File: src/rtl/apb_target_multi_timer_pkg.sv
// Shared definitions for the APB multi-channel down-counting timer:
// bus structs, register map encodings and control bit positions.
package apb_target_multi_timer_pkg;

    typedef struct packed {
        logic [31:0] paddr;
        logic        penable;
        logic        psel;
        logic        pwrite;
        logic [31:0] pwdata;
    } apb_req_t;

    typedef struct packed {
        logic [31:0] prdata;
        logic        pready;
        logic        perr;
    } apb_rsp_t;

    // Per-channel register index, paddr[3:2]
    typedef enum logic [1:0] {
        REG_COUNTER = 2'd0,
        REG_RELOAD  = 2'd1,
        REG_CONTROL = 2'd2,
        REG_STATUS  = 2'd3
    } chan_reg_e;

    // Global register index, paddr[3:2] when paddr[7:4] == GLOBAL_CH
    typedef enum logic [1:0] {
        GREG_PRESCALE = 2'd0,
        GREG_IRQ_SUM  = 2'd1,
        GREG_RSVD0    = 2'd2,
        GREG_RSVD1    = 2'd3
    } glob_reg_e;

    localparam logic [3:0]  GLOBAL_CH     = 4'hF;

    localparam int unsigned CTRL_ENABLE   = 0;
    localparam int unsigned CTRL_PERIODIC = 1;
    localparam int unsigned CTRL_IRQ_EN   = 2;
    localparam int unsigned CTRL_WIDTH    = 3;

endpackage

File: src/rtl/apb_target_multi_timer_channel.sv
// One timer channel: counter, reload, control and sticky status, advanced
// by the shared prescaler tick. Bus writes override same-cycle tick updates.
module apb_timer_channel
    import apb_target_multi_timer_pkg::*;
#(
    parameter int unsigned COUNTER_WIDTH = 32
) (
    input  logic                     clk,
    input  logic                     reset,
    input  logic                     i_tick,
    input  logic                     i_wr_counter,
    input  logic                     i_wr_reload,
    input  logic                     i_wr_control,
    input  logic                     i_clr_status,
    input  logic [COUNTER_WIDTH-1:0] i_wdata,
    output logic [COUNTER_WIDTH-1:0] o_counter,
    output logic [COUNTER_WIDTH-1:0] o_reload,
    output logic [CTRL_WIDTH-1:0]    o_control,
    output logic                     o_status
);

    logic [COUNTER_WIDTH-1:0] r_counter;
    logic [COUNTER_WIDTH-1:0] r_reload;
    logic [CTRL_WIDTH-1:0]    r_control;
    logic                     r_status;

    logic w_run;
    logic w_expire;
    logic w_periodic;

    assign w_run      = i_tick && r_control[CTRL_ENABLE];
    assign w_expire   = w_run && (r_counter == '0);
    assign w_periodic = r_control[CTRL_PERIODIC];

    always_ff @(posedge clk or posedge reset) begin
        if (reset) begin
            r_counter <= '0;
        end else if (i_wr_counter) begin
            r_counter <= i_wdata;
        end else if (w_run) begin
            if (w_expire) begin
                r_counter <= w_periodic ? r_reload : '0;
            end else begin
                r_counter <= r_counter - 1'b1;
            end
        end
    end

    always_ff @(posedge clk or posedge reset) begin
        if (reset) begin
            r_reload <= '0;
        end else if (i_wr_reload) begin
            r_reload <= i_wdata;
        end
    end

    // One-shot expiry drops enable unless software rewrites control this cycle
    always_ff @(posedge clk or posedge reset) begin
        if (reset) begin
            r_control <= '0;
        end else if (i_wr_control) begin
            r_control <= i_wdata[CTRL_WIDTH-1:0];
        end else if (w_expire && !w_periodic) begin
            r_control[CTRL_ENABLE] <= 1'b0;
        end
    end

    always_ff @(posedge clk or posedge reset) begin
        if (reset) begin
            r_status <= 1'b0;
        end else if (w_expire) begin
            r_status <= 1'b1;
        end else if (i_clr_status) begin
            r_status <= 1'b0;
        end
    end

    assign o_counter = r_counter;
    assign o_reload  = r_reload;
    assign o_control = r_control;
    assign o_status  = r_status;

endmodule

File: src/rtl/apb_target_multi_timer.sv
// APB target with NUM_TIMERS down-counting timer channels sharing one
// prescaler; zero-wait-state bus, sticky per-channel status and irq summary.
module apb_target_multi_timer
    import apb_target_multi_timer_pkg::*;
#(
    parameter int unsigned NUM_TIMERS     = 4,
    parameter int unsigned COUNTER_WIDTH  = 32,
    parameter int unsigned PRESCALE_WIDTH = 8
) (
    input  logic                  clk,
    input  logic                  reset,
    input  logic [31:0]           apb_request__paddr,
    input  logic                  apb_request__penable,
    input  logic                  apb_request__psel,
    input  logic                  apb_request__pwrite,
    input  logic [31:0]           apb_request__pwdata,
    output logic [31:0]           apb_response__prdata,
    output logic                  apb_response__pready,
    output logic                  apb_response__perr,
    output logic [NUM_TIMERS-1:0] timer_equalled,
    output logic                  irq
);

    localparam logic [3:0] LAST_CH = 4'(NUM_TIMERS - 1);

    apb_req_t  w_req;
    apb_rsp_t  w_rsp;
    logic      w_access;
    logic      w_write;
    logic      w_read;
    logic [3:0] w_ch;
    chan_reg_e w_reg;
    glob_reg_e w_greg;
    logic      w_is_global;
    logic      w_ch_valid;
    logic      w_unused_bits;

    assign w_req = '{
        paddr:   apb_request__paddr,
        penable: apb_request__penable,
        psel:    apb_request__psel,
        pwrite:  apb_request__pwrite,
        pwdata:  apb_request__pwdata
    };

    assign w_access      = w_req.psel && w_req.penable;
    assign w_write       = w_access && w_req.pwrite;
    assign w_read        = w_access && !w_req.pwrite;
    assign w_ch          = w_req.paddr[7:4];
    assign w_reg         = chan_reg_e'(w_req.paddr[3:2]);
    assign w_greg        = glob_reg_e'(w_req.paddr[3:2]);
    assign w_is_global   = (w_ch == GLOBAL_CH);
    assign w_ch_valid    = (w_ch <= LAST_CH);
    assign w_unused_bits = ^{w_req.paddr[31:8], w_req.paddr[1:0], w_req.pwdata};

    // Shared prescaler
    logic [PRESCALE_WIDTH-1:0] r_prescale;
    logic [PRESCALE_WIDTH-1:0] r_presc_cnt;
    logic                      w_tick;
    logic                      w_wr_prescale;

    assign w_tick        = (r_presc_cnt == '0);
    assign w_wr_prescale = w_write && w_is_global && (w_greg == GREG_PRESCALE);

    // A prescale write restarts the count from the new value immediately
    always_ff @(posedge clk or posedge reset) begin
        if (reset) begin
            r_prescale  <= '0;
            r_presc_cnt <= '0;
        end else if (w_wr_prescale) begin
            r_prescale  <= w_req.pwdata[PRESCALE_WIDTH-1:0];
            r_presc_cnt <= w_req.pwdata[PRESCALE_WIDTH-1:0];
        end else if (w_tick) begin
            r_presc_cnt <= r_prescale;
        end else begin
            r_presc_cnt <= r_presc_cnt - 1'b1;
        end
    end

    // Channels
    logic [COUNTER_WIDTH-1:0] w_counter [NUM_TIMERS];
    logic [COUNTER_WIDTH-1:0] w_reload  [NUM_TIMERS];
    logic [CTRL_WIDTH-1:0]    w_control [NUM_TIMERS];
    logic [NUM_TIMERS-1:0]    w_status;
    logic [NUM_TIMERS-1:0]    w_irq_en;

    for (genvar c = 0; c < NUM_TIMERS; c++) begin : g_ch
        logic w_sel;

        assign w_sel       = w_write && (w_ch == 4'(c));
        assign w_irq_en[c] = w_control[c][CTRL_IRQ_EN];

        apb_timer_channel #(
            .COUNTER_WIDTH(COUNTER_WIDTH)
        ) u_channel (
            .clk          (clk),
            .reset        (reset),
            .i_tick       (w_tick),
            .i_wr_counter (w_sel && (w_reg == REG_COUNTER)),
            .i_wr_reload  (w_sel && (w_reg == REG_RELOAD)),
            .i_wr_control (w_sel && (w_reg == REG_CONTROL)),
            .i_clr_status (w_sel && (w_reg == REG_STATUS) && w_req.pwdata[0]),
            .i_wdata      (w_req.pwdata[COUNTER_WIDTH-1:0]),
            .o_counter    (w_counter[c]),
            .o_reload     (w_reload[c]),
            .o_control    (w_control[c]),
            .o_status     (w_status[c])
        );
    end

    // Read mux
    logic [31:0] w_rd_data;
    logic        w_bad_addr;

    always_comb begin
        w_rd_data  = '0;
        w_bad_addr = 1'b0;
        if (w_is_global) begin
            case (w_greg)
                GREG_PRESCALE: w_rd_data[PRESCALE_WIDTH-1:0] = r_prescale;
                GREG_IRQ_SUM:  w_rd_data[NUM_TIMERS-1:0]     = w_status;
                default:       w_bad_addr = 1'b1;
            endcase
        end else if (w_ch_valid) begin
            for (int unsigned c = 0; c < NUM_TIMERS; c++) begin
                if (w_ch == 4'(c)) begin
                    case (w_reg)
                        REG_COUNTER: w_rd_data[COUNTER_WIDTH-1:0] = w_counter[c];
                        REG_RELOAD:  w_rd_data[COUNTER_WIDTH-1:0] = w_reload[c];
                        REG_CONTROL: w_rd_data[CTRL_WIDTH-1:0]    = w_control[c];
                        REG_STATUS:  w_rd_data[0]                 = w_status[c];
                        default:     w_rd_data = '0;
                    endcase
                end
            end
        end else begin
            w_bad_addr = 1'b1;
        end
    end

    always_comb begin
        w_rsp.prdata = w_read ? w_rd_data : '0;
        w_rsp.pready = 1'b1;
        w_rsp.perr   = w_access && w_bad_addr;
    end

    assign apb_response__prdata = w_rsp.prdata;
    assign apb_response__pready = w_rsp.pready;
    assign apb_response__perr   = w_rsp.perr;

    assign timer_equalled = w_status;
    assign irq            = |(w_status & w_irq_en);

endmodule

File: config.mk
export PLATFORM = asap7
export DESIGN_NAME = apb_target_multi_timer
export DESIGN_NICKNAME = d
export VERILOG_FILES = /design/src/rtl/apb_target_multi_timer_pkg.sv /design/src/rtl/apb_target_multi_timer_channel.sv /design/src/rtl/apb_target_multi_timer.sv
export SDC_FILE = /design/constraint.sdc
export NUM_CORES = 1
export LEC_CHECK = 0
export ABC_AREA = 1
export CORE_MARGIN = 1
export CORE_UTILIZATION = 46
export CORNER = TC
export DETAILED_ROUTE_END_ITERATION = 10
export DONT_BUFFER_PORTS = 1
export PLACE_DENSITY = 0.64
export SLEW_MARGIN = 20
export SYNTH_ARGS = -nofsm -noshare
export SYNTH_HDL_FRONTEND = slang
export SYNTH_SLANG_ARGS = --single-unit
File: constraint.sdc
# times in ps, capacitances in fF
create_clock -name clk -period 1900 [get_ports clk]
set_input_delay 190 -clock clk [delete_from_list [all_inputs] [get_ports clk]]
set_output_delay 190 -clock clk [all_outputs]
set_load 0.5 [all_outputs]
== Word level (Yosys, flattened, before mapping) ==
Cells that the tools add are included.
Widths: inputs -> output; s select.
Operators by class
  add/sub/neg operators: 5
  magnitude comparators: 1
  eq/ne operators: 7
  mux-type cells: 61
  bitwise operators: 1
  reduce and logical (&&, ||, !) cells: 68
Operators with widths (count)
  $mux 32: 24
  $pmux 29 s2: 4
  $logic_not 32->1: 4
  $sub 32x1->32 const B: 4
  $logic_and 1x1->1: 42
  $mux 24: 1
  $mux 8: 3
  $pmux 2 s3: 4
  $reduce_bool 2->1: 12
  $mux 1: 19
  $pmux 1 s4: 4
  $eq 4x2->1 const B: 2
  $logic_not 8->1: 1
  $pmux 4 s2: 1
  $sub 8x1->8 const B: 1
  $logic_not 1->1: 5
  $and 4x4->4: 1
  $eq 2x2->1 const B: 2
  $eq 4x1->1 const B: 1
  $eq 4x4->1 const B: 1
  $le 4x2->1 const B: 1
  $logic_not 4->1: 1
  $mux 4: 1
  $reduce_or 4->1: 1
  3 further kinds: 3
Word-level totals
  register bits: 288
  bits of input ports: 69
  output and inout port bits: 39

== Depth between registers and ports, before layout ==
Gate-level depths: netlist of the first run.
  word-level depth: 14
  mapped depth: 12
  depth with buffers taken out: 11

== Cells and area by module ==
A second synthesis of the first run with hierarchy kept.
Second synthesis, totals
  cells, all modules: 2770
  area total of the unflattened synthesis: 354.936 um^2
Modules (own cells, without submodules)
  apb_timer_channel at g_ch[0].u_channel ...: times used 3, cells an instance 571, area an instance 74.795 um^2, sequential area each 25.777 um^2
  apb_timer_channel at g_ch[3].u_channel: times used 1, cells an instance 587, area an instance 73.760 um^2, sequential area each 25.777 um^2
  apb_target_multi_timer: times used 1, cells an instance 470, area an instance 56.789 um^2, sequential area each 6.065 um^2

== Least setup slack after synthesis of the first run ==
Ideal clock, no wire load.
  kind: input port to output port
  start: input apb_request__paddr[3]
  end: output apb_response__prdata[29]
  arrival time: 396.3 ps
  data required time: 1710.0 ps
  path slack: 1313.7 ps
  cell stages on the path: 8
  buffers on the path: 4
  path through: BUFx3 -> NOR2x1 -> BUFx2 -> BUFx2 -> BUFx2 -> AO22x1 -> AO22x1 -> OA21x2
On the way
  word-level cells in the longest chain between the ends: 14
  elaborated cells between the ends (all ways): 15
RTL lines
  start, declared: line apb_target_multi_timer.sv:12  | input logic [31:0] apb_request__paddr,
  $eq 2x1->1 or $logic_not 2->1 (tied branches): line apb_target_multi_timer.sv:127  | case (w_reg)
  $pmux 29 s2: line apb_target_multi_timer.sv:127
  $mux 32: line apb_target_multi_timer.sv:126  | if (w_ch == 4'(c)) begin
  $mux 32: line apb_target_multi_timer.sv:124  | end else if (w_ch_valid) begin
  $mux 32: line apb_target_multi_timer.sv:118  | if (w_is_global) begin
  $pmux 29 s2: line apb_target_multi_timer.sv:127
  $mux 32: line apb_target_multi_timer.sv:126
  $pmux 29 s2: line apb_target_multi_timer.sv:127
  $mux 32: line apb_target_multi_timer.sv:126
  $pmux 29 s2: line apb_target_multi_timer.sv:127
  $mux 32 *: line apb_target_multi_timer.sv:126
  $mux 32 *: line apb_target_multi_timer.sv:124
  $mux 24 *: line apb_target_multi_timer.sv:118
  $mux 32 *: line apb_target_multi_timer.sv:142  | w_rsp.prdata = w_read ? w_rd_data : '0;
  end, declared: line apb_target_multi_timer.sv:17  | output logic [31:0] apb_response__prdata,
Every way passes the cells marked *; elsewhere a longest branch is shown, timed or not. The select of a mux whose other input is x is not followed.

== Worst setup path in the final report of the first run ==
  start: input apb_request__paddr[6]
  end: register g_ch[2].u_channel.r_counter[21]
On the way
  word-level cells in the longest chain between the ends: 4
  elaborated cells between the ends (all ways): 5
RTL lines
  $eq 4x2->1 *: line apb_target_multi_timer.sv:90  | assign w_sel = w_write && (w_ch == 4'(c));
  $logic_and 1x1->1 *: line apb_target_multi_timer.sv:90
  $logic_and 1x1->1 *: line apb_target_multi_timer.sv:99  | .i_wr_counter (w_sel && (w_reg == REG_COUNTER)),
  $mux 32 or $reduce_bool 2->1 (tied branches)
  end signal, assigned: line apb_target_multi_timer_channel.sv:39  | r_counter <= i_wdata;
  end signal, assigned: line apb_target_multi_timer_channel.sv:42  | r_counter <= w_periodic ? r_reload : '0;
  end signal, assigned: line apb_target_multi_timer_channel.sv:44  | r_counter <= r_counter - 1'b1;
  end, declared: line apb_target_multi_timer_channel.sv:22  | logic [COUNTER_WIDTH-1:0] r_counter;
Every way passes the cells marked *; elsewhere a longest branch is shown, timed or not.
A chain may end at the register's enable or synchronous reset.

==> results by group, run 1 <==
Run status
  • Status: complete, no violations

Placed design
  • Gp weighted congestion: 0.6246
  • Area post-placement: 333.4 sq um
  • Buffers added on ports: 0
  • Detailed placement HPWL: 6.537 mm

Synth
  • Unique masters post-synth: 47
  • Ys flop type: DFFASRHQNx1
  • XOR/XNOR Fraction of Synth Area: 3.255%
  • Post-synthesis simple-gate area fraction: 25.27%
  • Cells after Synth: 2562
  • Post-synth top cells: NOR2x1, INVx1, NAND2x1
  • Register bit total from synthesis: 288
  • Adder-cell share of the synthesized area: 0%
  • Post-synthesis compound-gate area fraction: 28.77%
  • Mapped Avg Cell Area: 0.1269 sq um
  • Largest family of logic cells by synthesized area: compound AO/OA/AOI/OAI gates
  • Yosys top cell area share: 33.57%
  • Most numerous cell in the Yosys netlist: NOR2x1
  • Number of synthesis warnings: 1
  • Post-synth ARST share: 100.0%
  • Synth area leaders: DFFASRHQNx1, NOR2x1, NAND2x1, AO22x1, AO21x1
  • Mapped cell area: 325.2 sq um
  • Top cell type by total area after synthesis: DFFASRHQNx1
  • Register area share after synthesis: 33.57%

Routing
  • Vias: 24230
  • WL final: 8.988 mm
  • TritonRoute pass-1 iters: 4
  • Detailed router's first-iteration violation count: 525
  • Antenna viol nets, final: 0
  • Vias per cell: 8.118
  • DR DRC count: 0
  • Wire per inst: 3.011 microns

Power
  • Cell Int Power: 333.2 uW
  • Switch share: 42.08%
  • Reg power frac: 31.4%
  • Total power: 575.7 uW
  • Max VDD drop: 1.192 mV
  • Leak pwr: 253.5 nW
  • Clock power frac: 26.1%
  • Psw: 242.3 uW
  • Power density over the cells: 1684 mW/mm^2
  • Gate power share: 42.5%

Cells and area
  • Share of layout cells above drive strength 1: 11.28%
  • Fin nets: 2796
  • Fin util: 48.73%
  • Area grow syn2layout: 5.134%
  • Final Cell Area: 341.9 sq um
  • Antenna Cells: 0

Job
  • Max-Cap Viols: 0

Timing
  • Max Clk Rate: 1.440 GHz
  • Part of the cycle the worst path needs: 36.55%
  • RSZ-0062 raised after global routing: false
  • Worst-margin pin slew: 247.4 ps
  • Final setup violation count: 0
  • Minimum clock period: 694.4 ps
  • Setup TNS: 0 ps
  • Final Max Slew Viols: 0
  • Slew HR: 22.68%
  • Clk_skew: 8.952 ps
  • Final hold viol count: 0

Clocking
  • Hold buffers post-CTS: 0
  • CTS Root Cell: BUFx8
  • CTS max path bufs: 3
  • Cts bufs inserted: 19
  • # resized after CTS: 0
  • H-tree Lvls: 1
  • Worst-path clk slew: 17 ps
  • CTS tree: built
  • Post-CTS Setup Repair Bufs: 0
  • Worst skew pair latency: 94 ps
  • Clock Sinks: 288

Critical path
  • Max incr delay on CP: 121 ps
  • Crit path max-delay cell type: AND3x2
  • Critical-path cell list: NOR2x1 > AND3x2 > AND3x1 > BUFx3 > NOR2x1 > BUFx3 > OA21x2 > OAI21x1 > NAND2x1
  • Startpoint types: input port
  • Critical Path End Type: register
  • Critical path required time: 1982 ps
  • CP delay by family, top: simple AND/OR/NAND/NOR gates
  • Worst path arrival time: 776 ps
  • Bufs and invs on worst path: 2
  • CP max FO: 35
  • Setup CP Type: in -> reg

Global route
  • GR Layer Usage M3: 26.09%
  • Largest net degree at the start of global routing: 137
  • M4 Usage GRT: 3.737%
  • Total congestion overflow: 0
  • Vias in the first global route: 20580
  • GRT busiest layer: M2
  • Total Routing Usage GR: 12.85%
  • Global-route wire length before repair: 13.01 mm
  • GRT M2 Usage: 30.80%

Die
  • Total core area: 701.6 sq um
  • Vert. Die Dim: 28.59 microns
  • DIE WIDTH: 28.59 microns
  • I/O pins: 108
  • Std-Cell Rows: 98
  • Initial Util: 46.35%
  • Die Area: 817.2 sq um

Worst hold path
  • Worst hold path class: reg -> reg
path summary, 6_finish.rpt:
| check | start | endpoint | slack [ps] | cells past startpoint |
|---|---|---|---|---|
| worst min-delay path | r_prescale[3] | r_prescale[3] | 62 | 1 |
| worst min register to register | r_prescale[3] | r_prescale[3] | 62 | 1 |
| max in group asynchronous | reset | g_ch[2].u_channel.o_counter[23] | 1426 | 5 |
| worst max register to register | r_presc_cnt[0] | g_ch[1].u_channel.o_counter[31] | 1446 | 10 |
| min in group asynchronous | reset | g_ch[3].u_channel.o_reload[15] | 86 | 1 |
| worst max-delay path | apb_request__paddr[6] | g_ch[2].u_channel.o_counter[21] | 1206 | 9 |
sequential cells by signal (all words and copies together) (netlist names):
register / flops
g_ch.u_channel.o_reload: 128
g_ch.u_channel.o_counter: 128
r_prescale: 8
g_ch.u_channel.o_control: 12
g_ch.u_channel.o_status: 4
r_presc_cnt: 8
layout by cell type (no fill, tap or decap), types with 3 or more instances in the layout:
master         n
INVx1        347
NAND2x1      300
AOI21x1       62
NOR3x1        25
BUFx8          3
BUFx10         7
AO22x1       148
XOR2x2        64
OR3x1         23
AND4x1        16
AOI221x1       4
INVx3          5
TIEHIx1      289
BUFx16f       16
INVx2          8
AND3x1        28
BUFx3         19
AO32x1        17
OA22x2         8
OR4x1          4
OAI21x1      147
OAI22x1       10
DFFASRHQNx1  288
AO21x1       214
NAND2x2       16
AOI22x1      122
NOR2x2        12
INVx4          4
AND2x2        62
OA21x2        67
NAND3x1       17
NOR2x1       362
final cells by class:
class / count / area (sq um)
clock inverter: 7 / 0.6269
timing repair buffer: 24 / 3.033
fill: 3657 / 359.7
multi-input combinational: 1746 / 186.3
tie: 289 / 12.64
clock buffer: 26 / 6.955
inverter: 359 / 15.98
tap: 246 / 7.173
sequential: 288 / 109.2
power groups by stage:
stage / Combinational [mW] / Sequential (mW) / Clock, mW
2_1_floorplan: 0.219 / 0.181 / 0
3_3_place_gp: 0.239 / 0.184 / 0
3_5_place_dp: 0.241 / 0.184 / 0
4_1_cts: 0.242 / 0.181 / 0.151
5_1_grt: 0.254 / 0.182 / 0.156
6_report: 0.244 / 0.181 / 0.150
metal layers:
| layer | wire length (microns) | part of all wire (%) |
|---|---|---|
| M2 | 3135 | 35 |
| M3 | 4379 | 49 |
| M4 | 1236 | 14 |
| M5 | 234 | 2.6 |
| M6 | 2 | 0.022 |
| M7 | 0 | 0 |
logic make-up after synthesis:
logic type	after synthesis
AOI/OAI and AO/OA	805
other	1
buffers and inverters	527
xor gates and xnor gates	66
and+or+nand+nor	875
DFF	288
through the flow:
step / setup slack (ps) / hold WS, ps / std cells
6_report: 1206 / 61.79 / 2985
5_1_grt: 1215 / 63.64 / 2985
4_1_cts: 1226 / 61.70 / 2983
3_5_place_dp: 1137 / 62.21 / 2950
3_3_place_gp: 1144 / 61.12 / 2950
2_1_floorplan: 913.1 / 57.41 / 2850
Note: power is estimated with default switching activity, not from simulation.
==> run 2: changes to the inputs <==
--- a/config.mk
+++ b/config.mk
@@ -11,7 +11,7 @@
 export CORNER = TC
 export DETAILED_ROUTE_END_ITERATION = 10
 export DONT_BUFFER_PORTS = 1
-export PLACE_DENSITY = 0.64
+export PLACE_DENSITY = 0.67
 export SLEW_MARGIN = 20
 export SYNTH_ARGS = -nofsm -noshare
 export SYNTH_HDL_FRONTEND = slang
==> constraint.sdc (replaced) <==
# times in ps, capacitances in fF
create_clock -name clk -period 590 [get_ports clk]
set_input_delay 59 -clock clk [delete_from_list [all_inputs] [get_ports clk]]
set_output_delay 59 -clock clk [all_outputs]
set_load 0.5 [all_outputs]
==> results by group, run 2 (synthesis results as in run 1) <==
Timing
  • Minimum clock period: 454.8 ps
  • Clk_skew: 10.74 ps
  • Final Max Slew Viols: 0
  • Max Clk Rate: 2.199 GHz
  • Final setup violation count: 0
  • Part of the cycle the worst path needs: 77.09%
  • Slew HR: 15.98%
  • Setup TNS: 0 ps
  • Worst-margin pin slew: 268.9 ps
  • RSZ-0062 raised after global routing: false
  • Final hold viol count: 0

Critical path
  • Crit path from: r_presc_cnt[0]
  • CP endpoint: g_ch[2].u_channel.o_counter[15]
  • Reg2Reg Depth: 10
  • Worst r2r dst: g_ch[2].u_channel.o_counter[15]
  • Worst path arrival time: 525 ps
  • Reg-to-reg slack, setup: 135 ps
  • Critical Path End Type: register
  • Critical path required time: 661 ps
  • CP max FO: 33
  • Startpoint types: register
  • RR Startpoint: r_presc_cnt[0]
  • Setup CP Type: reg -> reg

Clocking
  • Cts bufs inserted: 19
  • Hold buffers post-CTS: 48
  • Post-CTS Setup Repair Bufs: 0
  • CTS max path bufs: 3
  • Worst skew pair latency: 95 ps
  • Clock Sinks: 288
  • CTS Root Cell: BUFx8
  • Worst-path clk slew: 18 ps
  • CTS tree: built
  • H-tree Lvls: 1

Power
  • Leak pwr: 258.4 nW
  • Cell Int Power: 1.063 mW
  • Gate power share: 43.3%
  • Psw: 790.0 uW
  • Max VDD drop: 3.111 mV
  • Switch share: 42.63%
  • Clock power frac: 25.2%
  • Reg power frac: 31.5%
  • Power density over the cells: 5356 mW/mm^2

Cells and area
  • Antenna Cells: 0
  • Most frequent cells in the layout: NOR2x1, INVx1, NAND2x1
  • Final-layout fill cell count: 3672
  • Share of layout cells above drive strength 1: 13.18%
  • Area grow syn2layout: 6.403%
  • Fin nets: 2855
  • Non-Filler Instances: 3045
  • Most common cell after layout, fill and taps aside: NOR2x1

Die
  • Std-Cell Rows: 98
  • DIE WIDTH: 28.59 microns
  • Total core area: 701.6 sq um
  • Die Area: 817.2 sq um
  • Initial Util: 46.35%
  • Vert. Die Dim: 28.59 microns
  • I/O pins: 108

Routing
  • M2 WL: 3.046 mm
  • TritonRoute pass-1 iters: 7
  • Antenna viol nets, final: 0
  • Routed M3 length: 4.410 mm
  • WL final: 9.173 mm
  • DR DRC count: 0
  • Vias per cell: 8.163
  • M4 WL: 1.483 mm
  • Wire per inst: 3.012 microns
  • Detailed router's first-iteration violation count: 675
  • Vias: 24860

Placed design
  • Placed insts: 2958
  • Gp weighted congestion: 0.6678
  • Detailed placement HPWL: 6.497 mm
  • Buffers added on ports: 0

Worst hold path
  • Worst hold path class: in -> reg

Global route
  • Total congestion overflow: 0
  • Vias in the first global route: 21040
  • Largest net degree at the start of global routing: 125
  • Global-route wire length before repair: 13.18 mm
  • Total Routing Usage GR: 13.03%

Run status
  • Status: complete, no violations

Job
  • Max-Cap Viols: 0
run 2: changes by cell type in the layout (fill, tap and decap cells not counted), sizes merged:
cell / delta
BUF: +60
run 2: final cells by class:
class / instances / area (sq um) / area share (%)
tie cells: 289 / 12.64 / 3.653
multi-input cells: 1746 / 186.3 / 53.84
well taps: 246 / 7.173 / 2.073
flip-flops and latches: 288 / 109.2 / 31.55
clock buffers: 27 / 6.605 / 1.909
inverters: 359 / 16.04 / 4.635
clock inverters: 7 / 0.7144 / 0.2065
repair buffers: 83 / 7.363 / 2.128
run 2: stage by stage:
stage	util [%]	hold slack, ps	worst slack, ps	instance area (sq um)	power, mW
3_3_place_gp	47.66	59.61	105.6	334.3	1.357
6_report	49.32	2.860	135.2	346.0	1.853
4_1_cts	49.21	0.01521	141.8	345.3	1.846
3_5_place_dp	47.66	60.63	103.2	334.3	1.366
2_1_floorplan	-	57.41	140.6	337.8	1.287
5_1_grt	49.32	0.1481	127.0	346.0	1.907
run 2: power by group through the flow:
stage | combinational (mW) | sequential [mW] | clock (mW)
5_1_grt | 0.834 | 0.587 | 0.486
2_1_floorplan | 0.705 | 0.581 | 0
3_3_place_gp | 0.766 | 0.591 | 0
4_1_cts | 0.794 | 0.583 | 0.469
3_5_place_dp | 0.774 | 0.592 | 0
6_report | 0.802 | 0.583 | 0.467
run 2: per-layer routing:
layer  vias up  track usage (%)
M3        2019            26.32
M1        8614                -
M7           -                0
M2       14050            31.63
M5           4            2.182
M4         172            3.607
M6           2                0
run 2: worst min path at each step:
| stage | cells after the start | to | from | slack, ps |
|---|---|---|---|---|
| 2_1_floorplan | 1 | r_prescale[3] | r_prescale[3] | 57 |
| 3_3_place_gp | 1 | g_ch[1].u_channel.o_reload[20] | reset | 60 |
| 3_5_place_dp | 1 | g_ch[1].u_channel.o_reload[20] | reset | 61 |
| 4_1_cts | 3 | g_ch[0].u_channel.o_reload[16] | apb_request__pwdata[16] | 0.02 |
| 5_1_grt | 3 | g_ch[3].u_channel.o_counter[24] | apb_request__pwdata[24] | 0.1 |
| 6_report | 3 | g_ch[2].u_channel.o_counter[16] | apb_request__pwdata[16] | 3 |
run 2: worst max-delay path, stage by stage, from the launching register on:
cell and delay [ps]:
DFFASRHQNx1 75, NAND2x2 27, NOR2x2 21, NAND2x2 22, NOR2x2 31, NAND2x2 39
INVx1 38, NOR2x2 100, AOI22x1 23, BUFx2 29, OAI21x1 8
==> run 3: changes to the inputs <==
==> constraint.sdc (replaced) <==
# times in ps, capacitances in fF
create_clock -name clk -period 380 [get_ports clk]
set_input_delay 38 -clock clk [delete_from_list [all_inputs] [get_ports clk]]
set_output_delay 38 -clock clk [all_outputs]
set_load 0.5 [all_outputs]
==> results by group, run 3 (synthesis results as in run 1) <==
Clocking
  • CTS Root Cell: BUFx8
  • CTS tree: built
  • CTS max path bufs: 3
  • Cts bufs inserted: 19
  • H-tree Lvls: 1
  • Worst-path clk slew: 16 ps
  • Worst skew pair latency: 95 ps
  • Clock Sinks: 288

Worst hold path
  • WHS Endpoint: g_ch[3].u_channel.o_counter[9]
  • Worst hold stages: 4
  • HP Start: apb_request__pwdata[9]
  • Worst hold path class: in -> reg

Run status
  • Status: complete, no violations

Critical path
  • Critical Path End Type: register
  • Max incr delay on CP: 77 ps
  • Reg2Reg Depth: 10
  • Worst r2r dst: g_ch[0].u_channel.o_counter[17]
  • Critical path required time: 451 ps
  • RR Startpoint: g_ch[0].u_channel.o_counter[0]
  • Startpoint types: register
  • Setup CP Type: reg -> reg
  • Reg-to-reg slack, setup: 2 ps
  • Crit path max-delay cell type: DFFASRHQNx1
  • CP max FO: 22
  • Worst path arrival time: 449 ps
  • Critical-path cell list: NAND2x2 > NOR2x1 > NAND2x2 > NOR3x1 > NAND3x1 > NOR2x1 > BUFx3 > AOI21x1 > OAI21x1 > NAND2x1

Global route
  • Total Routing Usage GR: 13.13%
  • Global-route wire length before repair: 13.39 mm
  • Vias in the first global route: 22000
  • Largest net degree at the start of global routing: 122
  • Total congestion overflow: 0

Timing
  • Clk_skew: 10.87 ps
  • Worst-margin pin slew: 240.9 ps
  • Max Clk Rate: 2.642 GHz
  • Minimum clock period: 378.4 ps
  • Final Max Slew Viols: 0
  • Final setup violation count: 0
  • Setup ws final: 1.562 ps
  • RSZ-0062 raised after global routing: true
  • Slew HR: 24.71%
  • Final hold viol count: 0
  • Part of the cycle the worst path needs: 99.59%

Routing
  • WL final: 9.176 mm
  • TritonRoute pass-1 iters: 6
  • Vias per cell: 7.939
  • Detailed router's first-iteration violation count: 489
  • Antenna viol nets, final: 0
  • Vias: 25270
  • Wire per inst: 2.883 microns
  • DR DRC count: 0

Die
  • Vert. Die Dim: 28.59 microns
  • I/O pins: 108
  • Initial Util: 46.35%
  • Die Area: 817.2 sq um
  • DIE WIDTH: 28.59 microns
  • Total core area: 701.6 sq um
  • Std-Cell Rows: 98

Power
  • Leak pwr: 281.2 nW
  • Max VDD drop: 3.644 mV
  • Power density over the cells: 8259 mW/mm^2

Cells and area
  • Fin nets: 2994
  • Most frequent cells in the layout: NOR2x1, INVx1, NAND2x1
  • Share of layout cells above drive strength 1: 17.47%
  • Most common cell after layout, fill and taps aside: NOR2x1
  • Non-Filler Instances: 3183
  • Area grow syn2layout: 10.30%
  • Antenna Cells: 0
  • Final Cell Area: 358.7 sq um

Placed design
  • Detailed placement HPWL: 6.694 mm
  • Gp weighted congestion: 0.6478
  • Area post-placement: 340.8 sq um
  • Placed insts: 3019
  • Post-place setup slack: 8.181 ps
  • Buffers added on ports: 0

Job
  • Max-Cap Viols: 0
run 3: through the flow:
step / TNS (ps) / hold slack (ps) / utilization (%) / power (mW)
finish: 0 / 2.628 / 51.13 / 2.962
CTS: 0 / 0.06866 / 50.87 / 2.943
floorplan: 0 / 43.56 / - / 1.997
global route: -0.6143 / 0.6529 / 51.13 / 3.049
detailed placement: 0 / 43.87 / 48.58 / 2.170
global placement: 0 / 43.00 / 48.58 / 2.156
run 3: layout make-up:
class / count / area (sq um)
inverter: 359 / 16.07
tap: 246 / 7.173
multi-input combinational: 1746 / 186.7
fill: 3744 / 342.9
clock inverter: 5 / 0.5103
timing repair buffer: 222 / 19.41
clock buffer: 28 / 6.984
tie: 289 / 12.64
sequential: 288 / 109.2
run 3: worst max-delay path: cells and delay by family, from the launching register on:
family	cells	cell delay, ps
buffers and inverters	1	40
flip-flops	1	77
AO/OA/AOI/OAI	2	40
AND/OR/NAND/NOR	7	185
run 3: per-layer routing:
metal	up-vias	GRT usage [%]	wire length, microns
M3	2145	26.50	4440
M1	8890	-	-
M7	-	0	0
M2	14020	31.08	2970
M4	209	4.138	1501
M5	4	2.564	260
M6	0	0	4
run 3: worst max-delay path by stage:
stage / slack (ps) / startpoint / endpoint / cells past startpoint
finish: 2 / g_ch[0].u_channel.o_counter[0] / g_ch[0].u_channel.o_counter[17] / 10
floorplan: 34 / g_ch[3].u_channel.o_counter[0] / g_ch[3].u_channel.o_counter[16] / 10
global route: -0.4 / g_ch[2].u_channel.o_counter[1] / g_ch[2].u_channel.o_counter[28] / 10
CTS: 2 / r_presc_cnt[0] / g_ch[3].u_channel.o_counter[16] / 12
global placement: 11 / r_presc_cnt[0] / g_ch[3].u_channel.o_counter[16] / 12
detailed placement: 8 / r_presc_cnt[0] / g_ch[0].u_channel.o_counter[17] / 10
run 3: repair_timing:
| action | CTS | global route |
|---|---|---|
| hold buffers | 116 | 2 |
| setup endpoints to repair | 1 | 68 |
| pin swaps | 0 | 4 |
| hold endpoints to repair | 394 | 2 |
| setup buffers | 0 | 13 |
run 3: where the power goes:
| part | switching, mW | internal, mW |
|---|---|---|
| clock | 0.347 | 0.388 |
| sequential | 0.117 | 0.782 |
| combinational | 0.782 | 0.547 |
